## src/rtl/pc_fetch_sequencer_if.sv

```systemverilog
// Instruction-memory request/response bus between fetch and imem.
// The master holds req with addr until ack returns rdata.
interface pc_fetch_sequencer_if;
   logic        imem_req;
   logic [31:0] imem_addr;
   logic        imem_ack;
   logic [31:0] imem_rdata;

   modport master (
      output imem_req,
      output imem_addr,
      input  imem_ack,
      input  imem_rdata
   );

   modport slave (
      input  imem_req,
      input  imem_addr,
      output imem_ack,
      output imem_rdata
   );
endinterface

```

## src/rtl/pc_fetch_sequencer.sv

```systemverilog
// Fetch-stage PC owner: imem sequencing, one-delay-slot redirect,
// one-entry skid buffer for ID stalls, IF/ID register with PC+8.
module pc_fetch_sequencer #(
   parameter logic [31:0] RESET_PC = 32'h0000_3000
) (
   input  logic        clk,
   input  logic        reset,
   input  logic        stall,
   input  logic        redirect_valid,
   input  logic [31:0] redirect_pc,
   pc_fetch_sequencer_if.master bus,
   output logic        fd_valid,
   output logic [31:0] fd_pc,
   output logic [31:0] fd_instr,
   output logic [31:0] fd_pc8,
   output logic        addr_err
);

   typedef enum logic {
      FETCH,
      FULL
   } state_t;

   state_t      state;
   logic [31:0] pc;
   logic [31:0] skid_pc;
   logic [31:0] skid_instr;
   logic [31:0] pend_pc;
   logic        pend_valid;

   logic        acc;
   logic        misal;
   logic        ack_f;
   logic        slot_free;
   logic [31:0] tgt;
   logic [31:0] next_pc;

   assign bus.imem_req  = (state == FETCH);
   assign bus.imem_addr = pc;

   assign acc       = redirect_valid & ~stall;
   assign misal     = |redirect_pc[1:0];
   assign tgt       = {redirect_pc[31:2], 2'b00};
   assign ack_f     = (state == FETCH) & bus.imem_ack;
   assign slot_free = ~stall | ~fd_valid;

   // A pending target belongs to the delay slot now being acked.
   always_comb begin
      next_pc = pc + 32'd4;
      if (pend_valid) begin
         next_pc = pend_pc;
      end else if (acc) begin
         next_pc = tgt;
      end
   end

   always_ff @(posedge clk) begin
      if (reset) begin
         state      <= FETCH;
         pc         <= RESET_PC;
         fd_valid   <= 1'b0;
         fd_pc      <= 32'd0;
         fd_instr   <= 32'd0;
         fd_pc8     <= 32'd0;
         skid_pc    <= 32'd0;
         skid_instr <= 32'd0;
         pend_pc    <= 32'd0;
         pend_valid <= 1'b0;
         addr_err   <= 1'b0;
      end else begin
         if (acc && misal) begin
            addr_err <= 1'b1;
         end
         unique case (state)
            FETCH: begin
               if (ack_f) begin
                  pc <= next_pc;
                  if (slot_free) begin
                     fd_valid <= 1'b1;
                     fd_pc    <= pc;
                     fd_instr <= bus.imem_rdata;
                     fd_pc8   <= pc + 32'd8;
                  end else begin
                     skid_pc    <= pc;
                     skid_instr <= bus.imem_rdata;
                     state      <= FULL;
                  end
               end else if (!stall) begin
                  fd_valid <= 1'b0;
               end
               if (ack_f && pend_valid && !acc) begin
                  pend_valid <= 1'b0;
               end else if (acc && (!ack_f || pend_valid)) begin
                  pend_pc    <= tgt;
                  pend_valid <= 1'b1;
               end
            end
            FULL: begin
               // Skid already holds the delay slot, so a redirect
               // taken on release goes straight into pc.
               if (!stall) begin
                  fd_valid <= 1'b1;
                  fd_pc    <= skid_pc;
                  fd_instr <= skid_instr;
                  fd_pc8   <= skid_pc + 32'd8;
                  state    <= FETCH;
                  if (acc) begin
                     pc <= tgt;
                  end
               end
            end
         endcase
      end
   end

endmodule

```

## src/flat_wrapper.sv

```systemverilog
// flat-port wrapper written by rule: the top's interface ports become plain ports
module pc_fetch_sequencer_flat 
#(
   parameter logic [31:0] RESET_PC = 32'h0000_3000
)
  (clk, reset, stall, redirect_valid, redirect_pc, fd_valid, fd_pc, fd_instr, fd_pc8, addr_err, bus_imem_req, bus_imem_addr, bus_imem_ack, bus_imem_rdata);
  pc_fetch_sequencer_if bus_i ();
  input  logic clk;
  input  logic reset;
  input  logic stall;
  input  logic redirect_valid;
  input  logic [31:0] redirect_pc;
  output logic fd_valid;
  output logic [31:0] fd_pc;
  output logic [31:0] fd_instr;
  output logic [31:0] fd_pc8;
  output logic addr_err;
  output wire logic [$bits(bus_i.imem_req)-1:0] bus_imem_req;
  output wire logic [$bits(bus_i.imem_addr)-1:0] bus_imem_addr;
  input wire logic [$bits(bus_i.imem_ack)-1:0] bus_imem_ack;
  input wire logic [$bits(bus_i.imem_rdata)-1:0] bus_imem_rdata;
  assign bus_imem_req = bus_i.imem_req;
  assign bus_imem_addr = bus_i.imem_addr;
  assign bus_i.imem_ack = bus_imem_ack;
  assign bus_i.imem_rdata = bus_imem_rdata;
  pc_fetch_sequencer #(.RESET_PC(RESET_PC)) u_core (.clk(clk), .reset(reset), .stall(stall), .redirect_valid(redirect_valid), .redirect_pc(redirect_pc), .bus(bus_i), .fd_valid(fd_valid), .fd_pc(fd_pc), .fd_instr(fd_instr), .fd_pc8(fd_pc8), .addr_err(addr_err));
endmodule
```

## config.mk

```make
export PLATFORM = asap7
export DESIGN_NAME = pc_fetch_sequencer_flat
export DESIGN_NICKNAME = d
export VERILOG_FILES = /design/src/rtl/pc_fetch_sequencer_if.sv /design/src/rtl/pc_fetch_sequencer.sv /design/src/flat_wrapper.sv
export SDC_FILE = /design/constraint.sdc
export NUM_CORES = 1
export LEC_CHECK = 0
export BUFFER_PORTS_ARGS = -buffer_cell BUFx2_ASAP7_75t_R
export CORE_UTILIZATION = 50
export CORNER = BC
export DETAILED_ROUTE_END_ITERATION = 8
export GPL_TIMING_DRIVEN = 0
export PLACE_DENSITY_LB_ADDON = 0.12
export REMOVE_ABC_BUFFERS = 1
export SYNTH_ARGS = -nofsm -noshare
export SYNTH_HDL_FRONTEND = slang
export SYNTH_SLANG_ARGS = --single-unit
```

## constraint.sdc

```tcl
# times in ps, capacitances in fF
create_clock -name clk -period 555 [get_ports clk]
set_input_delay 111 -clock clk [delete_from_list [all_inputs] [get_ports clk]]
set_output_delay 111 -clock clk [all_outputs]
set_load 5 [all_outputs]
```

; ---- After elaboration in Yosys (flattened, before gate mapping)
; Index checks and enable logic that the tools add are counted.
[word_totals]
out_inout_bits = 131
elab_cells = 72
register_bits = 226
[classes]
addsub = 3
n_reduce_logical = 15
mux = 29
eq_ne = 6
n_bitwise = 8
[op_table]
columns = operator, n
row1 = 32-bit two-way mux, 14
row2 = 32-bit case mux with 2 select lines, 4
row3 = "32-bit by 4-bit adder with 32-bit output, second input constant", 2
row4 = "32-bit by 3-bit adder with 32-bit output, second input constant", 1
row5 = 3-bit AND reduction, 5
row6 = 1-bit two-way mux, 9
row7 = 1-bit NOT, 5
row8 = 1-bit logical AND, 4
row9 = "2-bit by 1-bit != test with 1-bit output, second input constant", 2
row10 = "2-bit != test, second input constant", 2
row11 = 1-bit case mux with 2 select lines, 2
row12 = "3-bit by 2-bit != test with 1-bit output, second input constant", 1
row13 = "3-bit != test, second input constant", 1
row14 = 1-bit bitwise AND, 2
row15 = 1-bit zero test, 2
row16 = 2-bit AND reduction, 1
row17 = 2-bit nonzero test, 1
row18 = 2-bit OR reduction, 1
row19 = 1-bit logical OR, 1
row20 = 1-bit bitwise OR, 1

; ---- Longest topological paths before layout
; Gate-level depths: netlist of the first run.
[logic_depth]
ltp_word = 7
depth_mapped = 9

; ---- Worst setup path before layout of the first run
; OpenSTA, ideal clock, no wires.
[synth_path]
path_kind = input port to flip-flop
startpoint = input stall
endpoint = register u_core.pc[2] (netlist: u_core.bus.imem_addr[2])
arrival_time_ps = 282.8
path_buffers = 3
setup_slack_ps = 258.2
cell_stages = 8
setup_ps = 14.0
required_ps = 541.0
cell_sequence = BUFx2 -> INVx1 -> NAND2x1 -> BUFx2 -> OA21x2 -> BUFx2 -> AO221x1 -> AOI21x1
[synth_between]
elab_chain_cells = 6
word_cells_on_any_way = 9
classes_between = 2 x eq/ne / 4 x mux / 2 x bitwise / 1 x reduce/logical
[synth_rtl]
columns = element, line_no
row1 = from (decl), flat_wrapper.sv:10  ; input logic stall;
row2 = 1-bit NOT, pc_fetch_sequencer.sv:41  ; assign acc = redirect_valid & ~stall;
row3 = 1-bit bitwise AND, pc_fetch_sequencer.sv:41
row4 = 32-bit two-way mux, pc_fetch_sequencer.sv:52  ; end else if (acc) begin
row5 = 32-bit two-way mux, pc_fetch_sequencer.sv:50  ; if (pend_valid) begin
row6 = 32-bit two-way mux, pc_fetch_sequencer.sv:76  ; if (ack_f) begin
row7 = 32-bit case mux with 2 select lines, pc_fetch_sequencer.sv:74  ; unique case (state)
row8 = to (signal assigned), pc_fetch_sequencer.sv:77  ; pc <= next_pc;
row9 = to (signal assigned), pc_fetch_sequencer.sv:108  ; pc <= tgt;
row10 = to (decl), pc_fetch_sequencer.sv:25  ; logic [31:0] pc;
; Several ways; a longest one is shown, not always the timed one. The select of a mux whose other input is x is not followed.
; A chain may end at the register's enable or synchronous reset.

; ---- Final worst setup path of the first run
[layout_path]
startpoint = register u_core.state
endpoint = register u_core.fd_pc8[22]
[layout_between]
elab_chain_cells = 4
word_cells_on_any_way = 7
classes_between = 3 x eq/ne / 1 x mux / 2 x bitwise / 1 x reduce/logical
[layout_rtl]
columns = element, line_no
row1 = from (decl), pc_fetch_sequencer.sv:24  ; state_t state;
row2 = from (signal assigned), pc_fetch_sequencer.sv:59  ; state <= FETCH;
row3 = from (signal assigned), pc_fetch_sequencer.sv:86  ; state <= FULL;
row4 = from (signal assigned), pc_fetch_sequencer.sv:106  ; state <= FETCH;
row5 = 1-bit NOT (no source line), --
row6 = 1-bit bitwise AND, pc_fetch_sequencer.sv:44  ; assign ack_f = (state == FETCH) & bus.imem_ack;
row7 = 2-bit by 1-bit != test with 1-bit output (no source line), --
row8 = 3-bit AND reduction (no source line), --
row9 = to (signal assigned), pc_fetch_sequencer.sv:82  ; fd_pc8 <= pc + 32'd8;
row10 = to (signal assigned), pc_fetch_sequencer.sv:105  ; fd_pc8 <= skid_pc + 32'd8;
row11 = to (decl), pc_fetch_sequencer.sv:15  ; output logic [31:0] fd_pc8,
; Several ways; a longest one is shown, not always the timed one.

==> out/summary.txt, run 1 <==
WP data arrival - 533 ps
RSZ-0062 raised after global routing - no
Gr usage total - 10.8%
Die ar. - 414 um^2
Slew HR - 24.8%
Pleak - 119 nW
Share of layout cells above drive strength 1 - 40.1%
Switching share of power - 27.8%
Fin area - 188 um^2
Vias - 12,400
M4 wire length - 372 um
Setup TNS - 0 ps
Port-buffer cells - 193
Syn Area/Cell - 0.126 um^2
Most common cell on crit path - BUFx12f
DP Area - 182 um^2
CTS clk-pin slew, worst paths - 12 ps
Final hold vios - 0
Share of power burned in registers - 44.8%
Synth Cell Area - 168 um^2
Largest net degree at the start of global routing - 88
Setup Fix Bufs, Post-CTS - 0
Async S/R FF share, synth - 0%
Fin. max-slew vios - 0
Core area - 331 um^2
CP Buf/Inv Count - 4
Cell Pwr Density - 7990 nW/um^2
Die width - 20.3 um
Capturing point of the worst reg2reg path - u_core.fd_pc8[22]
Synth warnings - 1
Antenna viol nets, final - 0
Most frequent cells after synthesis - 217 x DFFHQNx1, 191 x NAND2x1, 182 x OA211x2
Worst-Margin Slew - 241 ps
Num CTS Buffers - 26
Max-cap viol count - 0
CTS H-tree depth - 1
Clk Tree Root Cell - BUFx4
Clock power share - 34.3%
Crit path depth - 9
Final Wtd Congestion - 0.552
Sequential share of the synthesized area - 37.6%
Vias per std cell - 7.75
Max VDD drop - 2.07 mV
Fin cells - 1,606
Startpoint Class - flip-flop
Critical-path top delay cell - DFFHQNx3
Hold_ws - 40.3 ps
Top Family by Delay on Critical Path - simple AND/OR/NAND/NOR gates
Post-route clock period utilization - 84.6%
DP HPWL - 2.53 mm
Fmax - 2.13 GHz
Cells after DPL - 1,558
Syn Inst Count - 1,333
Cell taking the most area after synthesis - DFFHQNx1
IO Pins - 200
Ys flop type - DFFHQNx1
Clk_skew - 4.51 ps
Min-delay worst type - flip-flop to flip-flop
WP data required - 618 ps
Total clock sinks - 217
Min Tclk post-route - 470 ps
R2R Path Start - u_core.state
Synth cell types - 37
Die height - 20.3 um
Drt first pass iters - 5
DRC violations left - 0
Nets - 1,521
Crit. End Element - flip-flop
CTS tree - built
Crit path cell chain - BUFx16f, INVx1, BUFx12f, BUFx12f, AO21x1, OR5x1, NOR3x1, AND5x1, OA31x2
Wl on M2 - 1.56 mm
Peak fanout along the critical path - 46
Initial core utilization - 50.8%
Critical path type - flip-flop to flip-flop
# setup viols final - 0
Switching power - 0.419 mW
Resize count post-CTS - 0
Synthesized flop and latch total - 217
R2r setup slk - 85 ps
CTS Buffer Depth - 3
First-pass GRT wire length - 5.88 mm
Top cells by area, synth - DFFHQNx1 38%, OA211x2 13%, NAND2x1 9.9%, BUFx2 5.0%, INVx1 4.6%
Worst-skew pair later-pin latency - 72 ps
Total overflow reported by the global router - 0
Crit path from - u_core.state
Rows - 67
Final wirelength - 3.79 mm
Status - complete, no violations
Syn-to-layout area delta - 12.0%
Final Power - 1.51 mW
R2R depth - 9
# diodes - 0
M3 wire length - 1.73 mm
P_int - 1.09 mW
Top-count cell post-synth - DFFHQNx1
# hold bufs at CTS - 0
WL per Instance - 2.36 um
CP Capture Point - u_core.fd_pc8[22]
Vias in the first global route - 11,400
Yosys top cell area share - 37.6%
Drt initial violations - 263
Comb power frac - 20.9%
Max incr delay on CP - 89 ps
==> stage by stage <==
stage	setup slack, ps	utilization [%]
3_5_place_dp	105	54.8
3_3_place_gp	-519	53.5
6_report	85.4	56.9
4_1_cts	107	56.9
5_1_grt	78.1	56.9
2_1_floorplan	-301	-
==> kinds of logic after synthesis <==
group                     synth area share [%]
AOI/OAI and AO/OA                         30.6
xor gates and xnor gates                  2.39
buffers and inverters                     10.1
DFF                                       37.6
other                                   0.0260
and+or+nand+nor                           19.3
==> area by class of cell <==
class | instances | area [um^2]
tie cells | 6 | 0.262
clock buffers | 48 | 6.84
fillers | 1808 | 143
inverters | 177 | 7.77
flip-flops and latches | 217 | 63.3
well taps | 134 | 3.91
multi-input cells | 816 | 88.0
repair buffers | 208 | 18.4
==> power by group through the flow <==
stage | clock, mW | sequential [mW] | combinational [mW]
3_5_place_dp | 0 | 0.692 | 0.315
2_1_floorplan | 0 | 0.691 | 0.250
4_1_cts | 0.522 | 0.675 | 0.316
6_report | 0.516 | 0.675 | 0.315
3_3_place_gp | 0 | 0.695 | 0.336
5_1_grt | 0.541 | 0.677 | 0.329
==> state kept, by name, summed over array words and instances (netlist names) <==
name,cells
u_core.fd_instr,32
u_core.skid_instr,32
u_core.bus.imem_addr,30
u_core.fd_pc8,30
u_core.pend_pc,30
u_core.skid_pc,30
u_core.fd_pc,29
u_core.addr_err,1
u_core.fd_valid,1
u_core.pend_valid,1
u_core.state,1
==> worst min-delay path by stage <==
stage,start,endpoint,slack (ps),cells past startpoint
global route,u_core.fd_instr[4],u_core.fd_instr[4],41,1
finish,u_core.fd_instr[29],u_core.fd_instr[29],40,1
floorplan,u_core.fd_instr[0],u_core.fd_instr[0],39,1
detailed placement,u_core.fd_instr[17],u_core.fd_instr[17],40,1
CTS,u_core.fd_instr[17],u_core.fd_instr[17],41,1
global placement,u_core.fd_instr[27],u_core.fd_instr[27],40,1
==> worst reg2reg max path, stage delays in order (launching register included) <==
cell      delay [ps]
DFFHQNx3          89
BUFx16f           35
INVx1             59
BUFx12f           24
BUFx12f           24
AO21x1            34
OR5x1             61
NOR3x1            67
AND5x1            47
OA31x2            21
==> layer usage <==
layer / up-vias / global-route usage [%] / part of all wire, %
M1: 4839 / - / -
M2: 6788 / 26.6 / 41
M3: 690 / 21.3 / 46
M4: 130 / 2.68 / 9.8
M5: 2 / 2.29 / 3.3
M6: 0 / 0 / 0
M7: - / 0 / 0
==> cells in the final DEF, fill, tap and decap left out, types with 17 or more instances in the layout <==
master and instances:
OA21x2 55, OA211x2 182, AO21x1 71, AND2x2 26
AO221x1 17, AO32x1 24, DFFHQNx1 216, INVx1 176
AOI211x1 36, AND3x1 22, XNOR2x2 17, NAND2x1 191
BUFx8 24, OR3x1 35, OR2x2 28, BUFx2 201
Power figures use the tool's default switching activity.
==> inputs of run 2 (changes only) <==
ABC_AREA = 1   (was not set)
clock period = 430 ps   (was 555 ps; I/O delays follow)
==> run 2 against run 1 <==
  * The flow now finishes with violations (setup timing)
  * Die area grew 8.5%
  * Worst hold slack lost 10 ps
  * Non-clock buffer count is the same
  * Design area grew 8.5%
  * Routed wire length grew 11%
  * Register-to-register slack lost 100 ps
  * Critical endpoint is now u_core.fd_pc8[15]
  * Synthesized cell count grew 17%
  * Clock skew grew 1.5 ps
==> out/summary.txt, run 2 <==
Die ar. - 449 um^2 (+8.5%)
Synth Cell Area - 184 um^2 (+9.4%)
Top cells by area, synth - DFFHQNx1 34%, NAND2x1 10%, OA21x2 9.5%, AOI21x1 8.1%, AO21x1 6.5%
Synthesized flop and latch total - 217 (unchanged)
Crit. End Element - flip-flop
Total overflow reported by the global router - 0 (unchanged)
Cells after DPL - 1,790 (+15%)
Core area - 361 um^2 (+9.1%)
CTS Buffer Depth - 3 (unchanged)
Critical path type - flip-flop to flip-flop
Vias per std cell - 7.23 (-6.7%)
Critical-path top delay cell - DFFHQNx3
DP HPWL - 2.94 mm (+16%)
Fillers - 2,074 (+15%)
Synth cell types - 33 (-11%)
Initial core utilization - 51.0% (+0.15 points)
Num CTS Buffers - 27 (+3.8%)
Post-route clock period utilization - 104% (+19 points)
Commonest non-fill, non-tap cell in the layout - INVx1
Fin cells - 1,836 (+14%)
Worst-Margin Slew - 277 ps (+35.9 ps)
Async S/R FF share, synth - 0% (unchanged)
WL per Instance - 2.28 um (-3.2%)
Fin worst setup slack - -16.7 ps (-102 ps)
Status - complete, but fails checks
# diodes - 0 (unchanged)
Max incr delay on CP - 74 ps (-15 ps)
Synth warnings - 1 (unchanged)
Switching power - 0.611 mW (+46%)
Syn Inst Count - 1,554 (+17%)
Utilization after layout - 56.6% (-0.33 points)
Syn Area/Cell - 0.118 um^2 (-6.1%)
Vias - 13,300 (+6.7%)
Sequential share of the synthesized area - 34.4% (-3.2 points)
Most common cell on crit path - BUFx16f
Die width - 21.2 um (+4.2%)
Nets - 1,749 (+15%)
Share of layout cells above drive strength 1 - 32.8% (-7.2 points)
Final Power - 2.03 mW (+35%)
Fin. max-slew vios - 0 (unchanged)
First-pass GRT wire length - 6.50 mm (+11%)
Max VDD drop - 2.67 mV (+28%)
Drt first pass iters - 3 (-2)
Largest net degree at the start of global routing - 74 (-16%)
Final Wtd Congestion - 0.589 (+6.6%)
Syn-to-layout area delta - 11.0%
Clk Tree Root Cell - BUFx4
WP data required - 488 ps (-131 ps)
DRC violations left - 0 (unchanged)
Drt initial violations - 188 (-29%)
Comb power frac - 24.1% (+3.2 points)
Fin area - 204 um^2 (+8.5%)
# setup viols final - 1 (+1)
Die height - 21.2 um (+4.2%)
IO Pins - 200 (unchanged)
Biggest regs - u_core.fd_instr (32), u_core.skid_instr (32)
Pleak - 126 nW (+6.0%)
Slew HR - 13.6% (-11 points)
Cell taking the most area after synthesis - DFFHQNx1
Final hold vios - 0 (unchanged)
Ys flop type - DFFHQNx1
Most frequent cells in the layout - 217 x INVx1, 216 x DFFHQNx1, 214 x NAND2x1, 198 x BUFx2, 171 x OA21x2
Antenna viol nets, final - 0 (unchanged)
Gr usage total - 11.1% (+0.22 points)
Startpoint Class - flip-flop
P_int - 1.42 mW (+31%)
CTS tree - built
Port-buffer cells - 193 (unchanged)
Final wirelength - 4.19 mm (+11%)
Min Tclk post-route - 447 ps (-22.9 ps)
Crit path cell chain - BUFx16f, INVx5, NOR2x1, AO21x1, NOR2x2, BUFx16f, INVx4, OR5x1, AOI21x1
Most frequent cells after synthesis - 222 x INVx1, 217 x DFFHQNx1, 214 x NAND2x1
CTS H-tree depth - 1 (unchanged)
Vias in the first global route - 12,200 (+7.2%)
Switching share of power - 30.1% (+2.3 points)
Failing checks - setup timing
Peak fanout along the critical path - 73 (+59%)
Clock power share - 32.7% (-1.6 points)
Min-delay worst type - input port to flip-flop
Max-cap viol count - 0 (unchanged)
Worst-skew pair later-pin latency - 74 ps (+2 ps)
Fmax - 2.24 GHz (+5.1%)
Rows - 70 (+4.5%)
Share of power burned in registers - 43.2% (-1.6 points)
DP Area - 197 um^2 (+8.7%)
WP data arrival - 504 ps (-28 ps)
Cell Pwr Density - 9930 nW/um^2 (+24%)
Total clock sinks - 217 (unchanged)
Clk_skew - 5.99 ps (+1.48 ps)
# hold bufs at CTS - 0 (unchanged)
Top-count cell post-synth - INVx1
CTS clk-pin slew, worst paths - 14 ps (+2 ps)
Yosys top cell area share - 34.4% (-3.2 points)
Place WS - -160 ps (-265 ps)
[run 2: cell families (layout without fill, tap and decap cells)]
logic type      Yosys count  after routing  share of synthesized area [%]
buf+inv                 341            478                           10.5
xor+xnor                 23             23                           2.02
flops                   217            217                           34.4
compound gates          581            581                           33.5
other cells               1              6                         0.0238
simple gates            391            391                           19.6
[run 2: area by class of cell]
class	instances	area [um^2]	area share, %
multi-input combinational	995	102	49.8
sequential	217	63.3	31.0
timing repair buffer	208	18.3	8.96
inverter	225	10.1	4.94
clock buffer	44	6.58	3.22
tap	140	4.08	2.00
tie	6	0.262	0.128
clock inverter	1	0.0729	0.0357
[run 2: worst max-delay path, delay by kind of cell, from the launching register on]
kind            cells  cell delay (ps)
compound gates      2               38
buf+inv             4              127
flops               1               74
simple gates        3              120
[run 2: power by group through the flow]
stage | Clock (mW) | Sequential (mW) | Combinational (mW)
finish | 0.664 | 0.876 | 0.490
global route | 0.698 | 0.879 | 0.512
CTS | 0.670 | 0.877 | 0.491
detailed placement | 0 | 0.899 | 0.490
global placement | 0 | 0.904 | 0.521
floorplan | 0 | 0.898 | 0.393
[run 2: per-layer routing]
| layer | routed length (um) | GRT usage (%) |
|---|---|---|
| M5 | 118 | 2.11 |
| M3 | 2020 | 22.5 |
| M4 | 321 | 2.30 |
| M7 | 0 | 0 |
| M6 | 0 | 0 |
| M2 | 1730 | 26.6 |
[run 2: timing repair]
item                       CTS  global route
gates resized for setup      7             3
setup buffers                0             1
pin swaps                    0             0
setup endpoints to repair  118            73
[run 2: final timing paths]
check	depth (start not counted)	start	end	slack, ps
setup / recovery	9	u_core.state	u_core.fd_pc8[15]	-17
hold / removal	3	redirect_pc[6]	u_core.bus.imem_addr[6]	30
setup reg to reg	9	u_core.state	u_core.fd_pc8[15]	-17
hold reg to reg	1	u_core.pend_pc[7]	u_core.pend_pc[7]	36
[run 2: per-stage QoR]
stage                     hold WS, ps  TNS, ps
after floorplan                  34.4   -92921
after global placement           35.3  -133304
after detailed placement         35.8    -6010
after CTS                        26.5        0
after global routing             25.5    -15.7
final                            30.3    -16.7
